$ cat config.mk
export PLATFORM = asap7
export DESIGN_NAME = issue_scoreboard
export DESIGN_NICKNAME = d
export VERILOG_FILES = /design/src/rtl/riscv_pkg.sv /design/src/rtl/issue_sb_regs.sv /design/src/rtl/issue_scoreboard.sv
export SDC_FILE = /design/constraint.sdc
export NUM_CORES = 1
export LEC_CHECK = 0
export BUFFER_PORTS_ARGS = -buffer_cell BUFx2_ASAP7_75t_R
export CAP_MARGIN = 5
export CORE_ASPECT_RATIO = 1.1
export CORE_MARGIN = 2.5
export CORE_UTILIZATION = 45
export CORNER = TC
export CTS_CLUSTER_SIZE = 25
export DETAILED_ROUTE_END_ITERATION = 10
export GPL_TIMING_DRIVEN = 1
export PLACE_DENSITY = 0.78
export SLEW_MARGIN = 10
export SYNTH_ARGS = -nofsm -noshare
export SYNTH_HDL_FRONTEND = slang
export SYNTH_SLANG_ARGS = --single-unit
$ cat constraint.sdc
# times in ps, capacitances in fF
create_clock -name i_clk -period 390 [get_ports i_clk]
set_clock_uncertainty 15 [all_clocks]
set_input_delay 58.5 -clock i_clk [delete_from_list [all_inputs] [get_ports i_clk]]
set_output_delay 58.5 -clock i_clk [all_outputs]
set_load 2 [all_outputs]
$ cat src/rtl/riscv_pkg.sv
// rtl/riscv_pkg.sv - shared issue-stage types, one-hot instruction codes and serial classifier
//
// Purpose: issue FSM state encoding, the one-hot Single_Instruction codes
// carried as payload, and is_serial() used by the decode glue to drive in_serial.
// Ports: none (package).
package riscv_pkg;

  typedef enum logic [1:0] {
    ISS_RUN    = 2'd0,
    ISS_DRAIN  = 2'd1,
    ISS_SERIAL = 2'd2
  } iss_state_t;

  localparam int NUM_INST = 64;
  typedef logic [NUM_INST-1:0] inst_code_t;

  localparam inst_code_t inst_add     = 64'h1 << 0;
  localparam inst_code_t inst_sub     = 64'h1 << 1;
  localparam inst_code_t inst_addi    = 64'h1 << 2;
  localparam inst_code_t inst_lw      = 64'h1 << 3;
  localparam inst_code_t inst_sw      = 64'h1 << 4;
  localparam inst_code_t inst_beq     = 64'h1 << 5;
  localparam inst_code_t inst_jal     = 64'h1 << 6;
  localparam inst_code_t inst_lui     = 64'h1 << 7;
  localparam inst_code_t inst_csrrw   = 64'h1 << 8;
  localparam inst_code_t inst_csrrs   = 64'h1 << 9;
  localparam inst_code_t inst_csrrc   = 64'h1 << 10;
  localparam inst_code_t inst_csrrwi  = 64'h1 << 11;
  localparam inst_code_t inst_csrrsi  = 64'h1 << 12;
  localparam inst_code_t inst_csrrci  = 64'h1 << 13;
  localparam inst_code_t inst_fence   = 64'h1 << 14;
  localparam inst_code_t inst_fence_i = 64'h1 << 15;
  localparam inst_code_t inst_ecall   = 64'h1 << 16;
  localparam inst_code_t inst_ebreak  = 64'h1 << 17;
  localparam inst_code_t inst_mret    = 64'h1 << 18;
  localparam inst_code_t inst_sret    = 64'h1 << 19;
  localparam inst_code_t inst_wfi     = 64'h1 << 20;

  // Everything that must see an empty pipeline before and after it.
  localparam inst_code_t SERIAL_MASK =
      inst_csrrw | inst_csrrs | inst_csrrc | inst_csrrwi | inst_csrrsi |
      inst_csrrci | inst_fence | inst_fence_i | inst_ecall | inst_ebreak |
      inst_mret | inst_sret | inst_wfi;

  function automatic logic is_serial(input inst_code_t payload);
    return |(payload & SERIAL_MASK);
  endfunction

endpackage

$ cat src/rtl/issue_sb_regs.sv
// rtl/issue_sb_regs.sv - 32-entry register busy scoreboard with set-wins and x0 masking
//
// Purpose: one busy bit per architectural register.
// Ports:
//   clk, rst                 clock, asynchronous active-high reset
//   set_en, set_idx          mark a register busy (new in-flight writer)
//   clr_en, clr_idx          writeback clear
//   flush_clr_en/idx         clear the bit owned by a squashed instruction
//   busy                     registered busy vector, bit 0 always 0
module issue_sb_regs (
  input  logic        clk,
  input  logic        rst,
  input  logic        set_en,
  input  logic [4:0]  set_idx,
  input  logic        clr_en,
  input  logic [4:0]  clr_idx,
  input  logic        flush_clr_en,
  input  logic [4:0]  flush_clr_idx,
  output logic [31:0] busy
);

  logic [31:0] busy_next;

  // Clears first, set last, so a same-cycle set on the same index wins.
  always_comb begin
    busy_next = busy;
    if (clr_en)       busy_next[clr_idx]       = 1'b0;
    if (flush_clr_en) busy_next[flush_clr_idx] = 1'b0;
    if (set_en)       busy_next[set_idx]       = 1'b1;
    busy_next[0] = 1'b0;
  end

  always_ff @(posedge clk or posedge rst) begin
    if (rst) busy <= '0;
    else     busy <= busy_next;
  end

endmodule

$ cat src/rtl/issue_scoreboard.sv
// rtl/issue_scoreboard.sv - single-entry issue register with RAW/WAW scoreboard and serialization
//
// Purpose: registers decoded instructions toward execute, stalling on
// scoreboard hazards, the in-flight limit and serializing instructions.
// Optional feature macro: ISSUE_WB_BYPASS_EN (writeback clears the hazard in
// the same cycle instead of one cycle later).
// Ports:
//   i_clk, i_rst                      clock, asynchronous active-high reset
//   in_valid/in_ready                 decode handshake
//   in_rd/rs1/rs2, in_uses_*, in_writes_rd, in_serial, in_payload  instruction
//   out_valid/out_ready               execute handshake
//   out_rd/rs1/rs2, out_payload       issue register contents
//   wb_valid, wb_rd                   writeback clears a busy bit
//   retire                            one fired instruction completed
//   i_flush                           squash the issue register
//   busy_o                            scoreboard vector (debug)
module issue_scoreboard
  import riscv_pkg::*;
#(
  parameter int MAX_INFLIGHT = 4,
  parameter int CNT_W        = $clog2(MAX_INFLIGHT + 1)
) (
  input  logic        i_clk,
  input  logic        i_rst,
  input  logic        in_valid,
  output logic        in_ready,
  input  logic [4:0]  in_rd,
  input  logic [4:0]  in_rs1,
  input  logic [4:0]  in_rs2,
  input  logic        in_uses_rs1,
  input  logic        in_uses_rs2,
  input  logic        in_writes_rd,
  input  logic        in_serial,
  input  logic [63:0] in_payload,
  output logic        out_valid,
  input  logic        out_ready,
  output logic [4:0]  out_rd,
  output logic [4:0]  out_rs1,
  output logic [4:0]  out_rs2,
  output logic [63:0] out_payload,
  input  logic        wb_valid,
  input  logic [4:0]  wb_rd,
  input  logic        retire,
  input  logic        i_flush,
  output logic [31:0] busy_o
);

  iss_state_t        state, state_next;
  logic [CNT_W-1:0]  cnt;
  logic              out_wr;      // held instruction owns sb[out_rd]
  logic [31:0]       sb;
  logic [31:0]       sb_eff;
  logic              hazard;
  logic              drain_ok;
  logic              room_ok;
  logic              accept;
  logic              fire;
  logic              retire_eff;

`ifdef ISSUE_WB_BYPASS_EN
  logic [31:0] wb_mask;
  assign wb_mask = {32{wb_valid}} & (32'd1 << wb_rd);
  assign sb_eff  = sb & ~wb_mask;
`else
  assign sb_eff  = sb;
`endif

  assign hazard = (in_uses_rs1  && sb_eff[in_rs1]) ||
                  (in_uses_rs2  && sb_eff[in_rs2]) ||
                  (in_writes_rd && sb_eff[in_rd]);

  assign drain_ok = (cnt == '0) && !out_valid;

  // The held instruction is counted as if already fired so a fire plus a new
  // accept can never push the in-flight total past the limit.
  assign room_ok = (({1'b0, cnt} + (CNT_W+1)'(out_valid)) < (CNT_W+1)'(MAX_INFLIGHT));

  assign accept     = in_valid && in_ready;
  // A squashed instruction is not handed to execute, so it never counts.
  assign fire       = out_valid && out_ready && !i_flush;
  assign retire_eff = retire && (cnt != '0);

  // FSM: state register
  always_ff @(posedge i_clk or posedge i_rst) begin
    if (i_rst) state <= ISS_RUN;
    else       state <= state_next;
  end

  // FSM: next state
  always_comb begin
    state_next = state;
    if (i_flush) begin
      state_next = ISS_RUN;
    end else begin
      case (state)
        ISS_RUN: begin
          if (accept && in_serial)                    state_next = ISS_SERIAL;
          else if (in_valid && in_serial && !drain_ok) state_next = ISS_DRAIN;
        end
        ISS_DRAIN:  if (drain_ok) state_next = ISS_RUN;
        // cnt==0 covers a retire seen before the serial instruction fired.
        ISS_SERIAL: if (retire && (cnt <= CNT_W'(1))) state_next = ISS_RUN;
        default:    state_next = ISS_RUN;
      endcase
    end
  end

  // FSM: outputs
  always_comb begin
    in_ready = (!out_valid || out_ready) && (state == ISS_RUN) && !hazard &&
               room_ok && (!in_serial || drain_ok) && !i_flush;
  end

  always_ff @(posedge i_clk or posedge i_rst) begin
    if (i_rst) begin
      cnt <= '0;
    end else begin
      case ({fire, retire_eff})
        2'b10:   cnt <= cnt + CNT_W'(1);
        2'b01:   cnt <= cnt - CNT_W'(1);
        default: cnt <= cnt;
      endcase
    end
  end

  always_ff @(posedge i_clk or posedge i_rst) begin
    if (i_rst) begin
      out_valid   <= 1'b0;
      out_wr      <= 1'b0;
      out_rd      <= '0;
      out_rs1     <= '0;
      out_rs2     <= '0;
      out_payload <= '0;
    end else if (i_flush) begin
      out_valid <= 1'b0;
      out_wr    <= 1'b0;
    end else if (accept) begin
      out_valid   <= 1'b1;
      out_wr      <= in_writes_rd && (in_rd != 5'd0);
      out_rd      <= in_rd;
      out_rs1     <= in_rs1;
      out_rs2     <= in_rs2;
      out_payload <= in_payload;
    end else if (fire) begin
      out_valid <= 1'b0;
      out_wr    <= 1'b0;
    end
  end

  issue_sb_regs u_sb (
    .clk           (i_clk),
    .rst           (i_rst),
    .set_en        (accept && in_writes_rd && (in_rd != 5'd0)),
    .set_idx       (in_rd),
    .clr_en        (wb_valid),
    .clr_idx       (wb_rd),
    .flush_clr_en  (i_flush && out_valid && out_wr),
    .flush_clr_idx (out_rd),
    .busy          (sb)
  );

  assign busy_o = sb;

endmodule

Word-level counts from Yosys, hierarchy flattened
Index checks and enable logic that the tools add are counted.
{"block": "word_totals", "latch_bits": 0, "mem_count": 0, "mem_bits_ro": 0, "reg_bits": 117, "word_cells": 104, "mem_bits_rw": 0, "inputBits": 95}
{"block": "classes", "div_mod_pow": 0, "multipliers": 0, "reduce_logical": 42, "n_addsub": 3, "mux": 27, "shift": 0, "n_bitwise": 6, "magnitude_cmp": 10, "eq_ne": 7}
{"cell": "2-to-1 mux 32 bit", "count": 3}
{"cell": "AND 32 bit", "count": 2}
{"cell": "inverter 32 bit", "count": 2}
{"cell": "bitwise OR 32 bit", "count": 1}
{"cell": "< comparator 5 x 6 -> 1 bit (second input constant)", "count": 5}
{"cell": "logical AND 1 bit", "count": 25}
{"cell": "binary-select mux 1 bit (select 5 bit)", "count": 3}
{"cell": "demux 1 bit (select 5 bit)", "count": 3}
{"cell": "greater-or-equal comparator 5 x 1 -> 1 bit (second input constant)", "count": 3}
{"cell": "2-to-1 mux 1 bit", "count": 11}
{"cell": "2-to-1 mux 2 bit", "count": 5}
{"cell": "inequality test 3 bit (second input constant)", "count": 2}
{"cell": "case mux 2 bit (3 select lines)", "count": 1}
{"cell": "case mux 3 bit (2 select lines)", "count": 1}
{"cell": "nonzero test 3 bit", "count": 2}
{"cell": "logical NOT 1 bit", "count": 5}
{"cell": "nonzero test 5 bit", "count": 1}
{"cell": "adder 3 x 1 -> 4 bit", "count": 1}
{"cell": "== test 2 x 1 -> 1 bit (second input constant)", "count": 2}
{"cell": "== test 2 bit (second input constant)", "count": 2}
{"cell": "logical OR 1 bit", "count": 4}
{"cell": "< comparator 4 x 3 -> 1 bit (second input constant)", "count": 1}
{"cell": "inequality test 4 bit (second input constant)", "count": 1}
{"cell": "adder 3 x 1 -> 3 bit (second input constant)", "count": 1}
{"cell": "8 further kinds", "count": 8}

Logic depth before layout (Yosys ltp)
Gate-level depths: netlist of run 1.
{"block": "logic_depth", "ltp_word": 15, "ltp_mapped": 13}

Cells and area by module
From an unflattened synthesis of run 1, not the netlist that was laid out.
{"block": "hier_totals", "cells_unflattened": 794, "area_unflattened_um2": 102.002}
{"mod": "issue_scoreboard", "n_inst": 1, "cells_per_inst": 583, "area_each_um2": 74.795, "seq_area_each_um2": 32.601}
{"mod": "issue_sb_regs", "n_inst": 1, "cells_per_inst": 211, "area_each_um2": 27.206, "seq_area_each_um2": 11.751}

Worst setup path before layout of run 1
No wires, ideal clock.
{"block": "synth_timing", "path_kind": "input to output", "from": "input in_rs1[0]", "to": "output in_ready", "stages": 10, "arrival_time_ps": 358.1, "path_buffers": 3, "required_ps": 316.5, "path_slack_ps": -41.6, "path_cell_list": "BUFx2 BUFx2 OA211x2 OR3x1 AND3x1 OR3x1 OA211x2 BUFx2 OR4x1 INVx1"}
{"block": "synth_between", "elab_chain_len": 10}
{"item": "start, declared", "line_no": "issue_scoreboard.sv:28", "source": "input logic [4:0] in_rs1,"}
{"item": "binary-select mux 1 bit (select 5 bit)", "line_no": "issue_scoreboard.sv:68", "source": "assign hazard = (in_uses_rs1 && sb_eff[in_rs1]) ||"}
{"item": "2-to-1 mux 1 bit (implied by the code)", "line_no": "issue_scoreboard.sv:68"}
{"item": "logical AND 1 bit", "line_no": "issue_scoreboard.sv:68"}
{"item": "logical OR 1 bit", "line_no": "issue_scoreboard.sv:68"}
{"item": "logical OR 1 bit", "line_no": "issue_scoreboard.sv:69", "source": "(in_uses_rs2 && sb_eff[in_rs2]) ||"}
{"item": "logical NOT 1 bit", "line_no": "issue_scoreboard.sv:110", "source": "in_ready = (!out_valid || out_ready) && (state == ISS_RUN) && !hazard &&"}
{"item": "logical AND 1 bit (2 in a row)", "line_no": "issue_scoreboard.sv:110"}
{"item": "logical AND 1 bit (2 in a row)", "line_no": "issue_scoreboard.sv:111", "source": "room_ok && (!in_serial || drain_ok) && !i_flush;"}
{"item": "end, declared", "line_no": "issue_scoreboard.sv:26", "source": "output logic in_ready,"}
No other way between the ends. The select of a mux whose other input is x is not followed.

Final worst setup path of run 1
{"block": "layout_timing", "from": "register u_sb.busy[3]", "to": "output in_ready"}
{"block": "layout_between", "elab_chain_len": 10, "word_cells_on_any_way": 16, "cone_classes": "mux: 6; reduce/logical: 10"}
{"item": "start, declared", "line_no": "issue_sb_regs.sv:19", "source": "output logic [31:0] busy"}
{"item": "start signal, assigned", "line_no": "issue_sb_regs.sv:35", "source": "else busy <= busy_next;"}
{"item": "binary-select mux 1 bit (select 5 bit) (on tied branches)", "line_no": "issue_scoreboard.sv:68, issue_scoreboard.sv:69"}
{"item": "2-to-1 mux 1 bit (on tied branches)", "line_no": "issue_scoreboard.sv:68, issue_scoreboard.sv:69"}
{"item": "logical AND 1 bit (on tied branches)", "line_no": "issue_scoreboard.sv:68, issue_scoreboard.sv:69"}
{"item": "logical OR 1 bit", "line_no": "issue_scoreboard.sv:68"}
{"item": "logical OR 1 bit (*)", "line_no": "issue_scoreboard.sv:69"}
{"item": "logical NOT 1 bit (*)", "line_no": "issue_scoreboard.sv:110"}
{"item": "logical AND 1 bit (*) (2 in a row)", "line_no": "issue_scoreboard.sv:110"}
{"item": "logical AND 1 bit (*) (2 in a row)", "line_no": "issue_scoreboard.sv:111"}
Mark *: on every way between the ends. The rest lies on a longest branch, timed or not. The select of a mux whose other input is x is not followed.

==> results of run 1 <==
==> logic make-up (layout without fill, tap and decap cells) <==
group / Yosys count / count (layout) / synth area share, %
xor+xnor: 1 / 1 / 0.155
flops: 117 / 117 / 42.8
compound gates: 217 / 217 / 23.7
other cells: 2 / 118 / 0.0845
simple gates: 261 / 261 / 22.7
buf+inv: 196 / 556 / 10.6
==> where the power goes <==
group	switching (mW)	leakage (nW)	internal [mW]
clock network	0.202	7.46	0.209
logic	0.433	95.4	0.430
registers	0.0655	21.3	0.552
total	0.700	124	1.19
==> cell type report <==
type | instances | area share (%)
sequential | 117 | 29.5
timing repair buffer | 382 | 23.9
clock inverter | 15 | 2.31
tap | 116 | 2.25
multi-input combinational | 479 | 32.2
clock buffer | 17 | 2.24
tie | 118 | 3.44
inverter | 142 | 4.15
==> worst max-delay path, delay by kind of cell (launching register included) <==
family	cells	cell delay (ps)
AOI/OAI and AO/OA	3	99
buffers and inverters	3	60
DFF	1	67
and+or+nand+nor	3	87
==> state kept, by name, summed over array words and instances, names as in the netlist <==
register     cells
state            2
out_rd           5
cnt              3
out_rs1          5
out_payload     64
out_wr           1
out_valid        1
out_rs2          5
u_sb.busy       31
==> routing by layer <==
metal | vias up | global-route usage, % | part of all wire (%)
M1 | 3504 | - | -
M2 | 5371 | 20.5 | 31
M3 | 971 | 19.9 | 47
M4 | 170 | 4.38 | 15
M5 | 0 | 4.42 | 6.8
M6 | 0 | 0 | 0
M7 | - | 0 | 0
==> cell usage in the layout (no fill, tap or decap), types with 2 or more instances in the layout <==
cell type,synthesis,routed
AND2x2,9,9
AND3x1,53,53
AND4x1,3,3
AO21x1,18,18
AO221x1,33,33
AO22x1,2,2
AO32x1,3,3
BUFx10,0,17
BUFx12f,3,26
BUFx2,43,238
BUFx3,4,97
BUFx4,0,2
BUFx6f,2,17
CKINVDCx5p33,0,2
CKINVDCx6p67,0,4
CKINVDCx8,0,2
DFFASRHQNx1,117,117
INVx1,142,141
INVx4,0,2
INVx5,0,2
INVx8,0,2
NAND2x1,68,67
NOR2x1,14,14
OA211x2,30,30
OA21x2,95,95
OAI21x1,34,34
OR2x2,3,2
OR3x1,98,98
OR4x1,5,4
OR5x1,3,3
TIEHIx1,1,117
==> repair_timing <==
| item | in CTS | in global routing |
|---|---|---|
| setup buffers | 19 | 4 |
| gates cloned | 18 | 1 |
| pin swaps | 85 | 20 |
| endpoints found under the hold margin | 43 | 31 |
| hold buffers | 4 | 29 |
| gates resized for setup | 68 | 8 |
| endpoints found under the setup margin | 114 | 114 |
==> worst paths after layout <==
path,from,slack (ps),endpoint,cells after the start
worst max register to register,u_sb.busy[3]$_DFF_PP0_,-69,out_rs2[4]$_DFFE_PP0P_,13
min in group asynchronous,i_rst,14,out_rs1[0]$_DFFE_PP0P_,4
worst min register to register,out_payload[55]$_DFFE_PP0P_,57,out_payload[55]$_DFFE_PP0P_,2
worst min-delay path,in_payload[11],4,out_payload[11]$_DFFE_PP0P_,3
max in group asynchronous,i_rst,206,out_payload[60]$_DFFE_PP0P_,5
worst max-delay path,u_sb.busy[3]$_DFF_PP0_,-82,in_ready,9
==> impl_metrics.toml, run 1 <==
[floorplan]
start_util_pct = 45.9
die_width_um = 19.5
ioPinCount = 208
dieArea_um2 = 407
die_h_um = 20.9
rows = 58
core_um2 = 226

[critical_path]
arrival_ps = 398
critPathCaptureType = "output pin"
slowest_delay_ps = 67
critPathKind = "reg2out"
cp-start-kind = "flip-flop"
crit_chain = "BUFx3, NAND2x1, OA211x2, OA21x2, OR4x1, OA211x2, OR4x1, INVx1, BUFx3"
slowest_stage = "DFFASRHQNx1"
worstPathMaxFanout = 3
required_ps = 317

[global_routing]
grt_start_max_net_pins = 77
track_usage_pct = 10.0
grt_pass1_wl_mm = 5.11
grt_overflow = 0
grt_pass1_vias = 8769

[synth]
synth_cell_types = 33
synthTopCellsByArea = "DFFASRHQNx1 43%, OA21x2 9.4%, OR3x1 8.3%, INVx1 6.0%, NAND2x1 5.7%"
syn-cell-area_um2 = 104
synthFlopType = "DFFASRHQNx1"
yosysMostFrequentCell = "INVx1"
synth_top_area_share_pct = 42.8
seq_area_frac_synth_pct = 42.8
yosysTopAreaCell = "DFFASRHQNx1"
syn_inst = 794
synthTopCellsByCount = "142 x INVx1, 117 x DFFASRHQNx1, 98 x OR3x1"
ys.warnings.count = 1
synth_seq_cells = 117
async_flop_share_pct = 100
avgSynthCellArea_um2 = 0.130

[sta]
tightest_slew_ps = 159
period_minus_slack_ps = 472
hold_violations = 0
slew_headroom_pct = 50.3
hold_ws_ps = 3.76
finalSetupViolations = 114
drv_slew = 0
rsz0062_at_grt = "yes"
fmax_mhz = 2120
post-route-period-util_pct = 121
setup_ws_ps = -81.7
tns_ps = -6971

[finish]
final_cells = 1386
syn_to_final_growth_pct = 45.1
multi_input_area_um2 = 48.4
final_core_util_pct = 66.5
diodes = 0
fillers = 1113
register_area_um2 = 44.4
nets = 1352
drive_above_1_share_pct = 44.0
final_cell_area_um2 = 150

[route]
wirelength_mm = 3.56
drtAntennaViolNets = 0
m4_length_um = 539
wl_m2_mm = 1.09
routedWlPerCell_um = 2.57
drc = 0
vias = 10000
m3_length_mm = 1.68
drt-vias-per-instance = 7.23
firstDrtPassIters = 4
drtIter0Drc = 312

[placement]
post-place-ws_ps = -55.7
gp_congestion = 0.583
dp_hpwl_mm = 2.55
io_buffer_count = 206
place_area_um2 = 132
place_inst = 1281

[cts]
cts.clk_slew.worst_paths_ps = 17
cts_inserted_buffers = 17
cts.sinks = 117
cts_buffer_depth = 2
cts_root_buf = "BUFx4"
ctsHtreeMaxLevel = 4
cts_tree = "built"
clk-insertion-delay-late_ps = 85

[power_and_ir_drop]
ir_drop_uv = 4620
power_mw = 1.89
p_leak_nw = 124
p_per_area_mw_per_mm2 = 12600

[run_status]
status = "finished with violations"
violations = "setup timing"

[run]
maxCapViolations = 0

[min_path]
hold_class = "in2reg"
Power figures use the tool's default switching activity.
==> run 2, diff against run 1 <==
- REMOVE_ABC_BUFFERS: unset -> 1
==> run 2 against run 1 <==
Compared with the run above: the flow finishes with violations (hold timing, setup timing); clock power decreased by 5%; global-route usage increased by 0.29 points; utilization decreased by 0.41 points; critical path type unchanged; cell count increased by 1.1%; sequential share of layout area increased by 0.18 points; wire length increased by 4.6%.
==> impl_metrics.toml, run 2 (same netlist as run 1, synthesis figures left out) <==
[finish]
top_register = "out_payload"
drive_above_1_share_pct = 44.7
final_core_util_pct = 66.1
diodes = 0
layout_common_cells = "247 x BUFx2, 141 x INVx1, 117 x DFFASRHQNx1, 117 x TIEHIx1, 101 x BUFx3"
nets = 1368
largest_reg_flops = 64
top_regs = "out_payload x64, u_sb.busy x31"
fillers = 1053
syn_to_final_growth_pct = 44.2
mostFrequentLayoutCell = "BUFx2"
final_cells = 1401

[cts]
clk-insertion-delay-late_ps = 87
cts_tree = "built"
cts_root_buf = "BUFx4"
cts.clk_slew.worst_paths_ps = 16
cts_buffer_depth = 2
cts_inserted_buffers = 17
cts.sinks = 117
ctsHtreeMaxLevel = 4

[route]
drtIter0Drc = 249
routedWlPerCell_um = 2.66
firstDrtPassIters = 4
drc = 0
vias = 10100
drtAntennaViolNets = 0
drt-vias-per-instance = 7.19
wirelength_mm = 3.73

[global_routing]
grt_start_max_net_pins = 64
grt_pass1_vias = 8733
track_usage_pct = 10.3
grt_pass1_wl_mm = 5.23
grt_overflow = 0

[power_and_ir_drop]
p_per_area_mw_per_mm2 = 12600
power_mw = 1.88
comb_power_share_pct = 46.4
ir_drop_uv = 4820
p_sw_mw = 0.667
power_frac_seq_pct = 32.8
p_clk_share_pct = 20.8
p_leak_nw = 125
p_sw_share_pct = 35.4
p_int_mw = 1.22

[floorplan]
ioPinCount = 208
die_h_um = 20.9
die_width_um = 19.5
core_um2 = 226
rows = 58
dieArea_um2 = 407
start_util_pct = 45.9

[run_status]
violations = "hold timing, setup timing"
status = "finished with violations"

[sta]
hold_ws_ps = -1.71
rsz0062_at_grt = "yes"
slew_headroom_pct = 60.8
hold_violations = 5
finalSetupViolations = 114
tightest_slew_ps = 125
tns_ps = -4608
fmax_mhz = 2130
post-route-period-util_pct = 120
setup_ws_ps = -78.9
drv_slew = 0
period_minus_slack_ps = 469

[placement]
place_inst = 1291
gp_congestion = 0.584
dp_hpwl_mm = 2.59
io_buffer_count = 206

[critical_path]
cp-start-kind = "flip-flop"
critPathKind = "reg2out"
required_ps = 317
arrival_ps = 395
worstPathMaxFanout = 2
critPathCaptureType = "output pin"

[min_path]
hold_class = "in2reg"

[run]
maxCapViolations = 0
==> run 2: changes by cell type in the layout (fill, tap and decap cells not counted), sizes merged <==
cell | before | now
INV | 149 | 151
CKINVDC | 8 | 0
BUF | 399 | 420
==> run 2: final cells by class <==
cell class | count | area, µm² | area share (%)
Sequential cell | 117 | 44.4 | 29.7
Clock buffer | 22 | 4.13 | 2.76
Tap cell | 116 | 3.38 | 2.27
Clock inverter | 9 | 0.831 | 0.557
Inverter | 142 | 6.24 | 4.18
Timing Repair Buffer | 398 | 36.9 | 24.7
Tie cell | 118 | 5.16 | 3.46
Multi-Input combinational cell | 479 | 48.3 | 32.3
==> run 2: metal layers <==
| layer | wire [µm] | global-route usage, % |
|---|---|---|
| M5 | 163 | 2.94 |
| M3 | 1830 | 20.9 |
| M6 | 0 | 0 |
| M2 | 1110 | 21.6 |
| M4 | 619 | 4.95 |
| M7 | 0 | 0 |
==> run 2: critical path, stage by stage, from the launching register on <==
cell         delay (ps)
DFFASRHQNx1          64
BUFx3                23
NAND2x1               7
OA211x2              35
OR3x1                27
AND3x1               18
OR3x1                28
OA211x2              38
OR4x1                40
INVx1                11
BUFx3                19
==> run 2: timing repair <==
action                     CTS  global route
hold buffers                25            15
hold endpoints to repair    51            15
setup endpoints to repair  114           114
pin swaps                   46            29
setup buffers               15             6
gates cloned                22             1
gates resized for setup     69            12
==> run 2: final timing paths <==
path / start / endpoint / slack (ps) / depth (start not counted)
min in group asynchronous: i_rst / out_payload[35]$_DFFE_PP0P_ / 10 / 4
max reg2reg: u_sb.busy[30]$_DFF_PP0_ / out_payload[51]$_DFFE_PP0P_ / -50 / 12
max: u_sb.busy[3]$_DFF_PP0_ / in_ready / -79 / 10
max in group asynchronous: i_rst / out_payload[33]$_DFFE_PP0P_ / 235 / 5
min: in_payload[18] / out_payload[18]$_DFFE_PP0P_ / -2 / 3
min reg2reg: out_payload[35]$_DFFE_PP0P_ / out_payload[35]$_DFFE_PP0P_ / 57 / 2
==> run 2: metrics by stage <==
| stage | setup slack (ps) | cell area [µm²] | hold slack, ps |
|---|---|---|---|
| final | -78.9 | 149 | -1.71 |
| after global routing | -89.2 | 149 | -2.61 |
| after CTS | -80.9 | 148 | 0.0247 |
| after detailed placement | -70.2 | 133 | 57.0 |
| after global placement | -64.3 | 133 | 56.1 |
| after floorplan | -317 | 104 | 52.3 |
==> run 2: power by group through the flow <==
stage	clock, mW	sequential, mW	combinational [mW]
finish	0.392	0.617	0.874
global route	0.404	0.623	0.913
CTS	0.391	0.614	0.865
detailed placement	0	0.624	0.818
global placement	0	0.621	0.811
floorplan	0	0.624	0.468
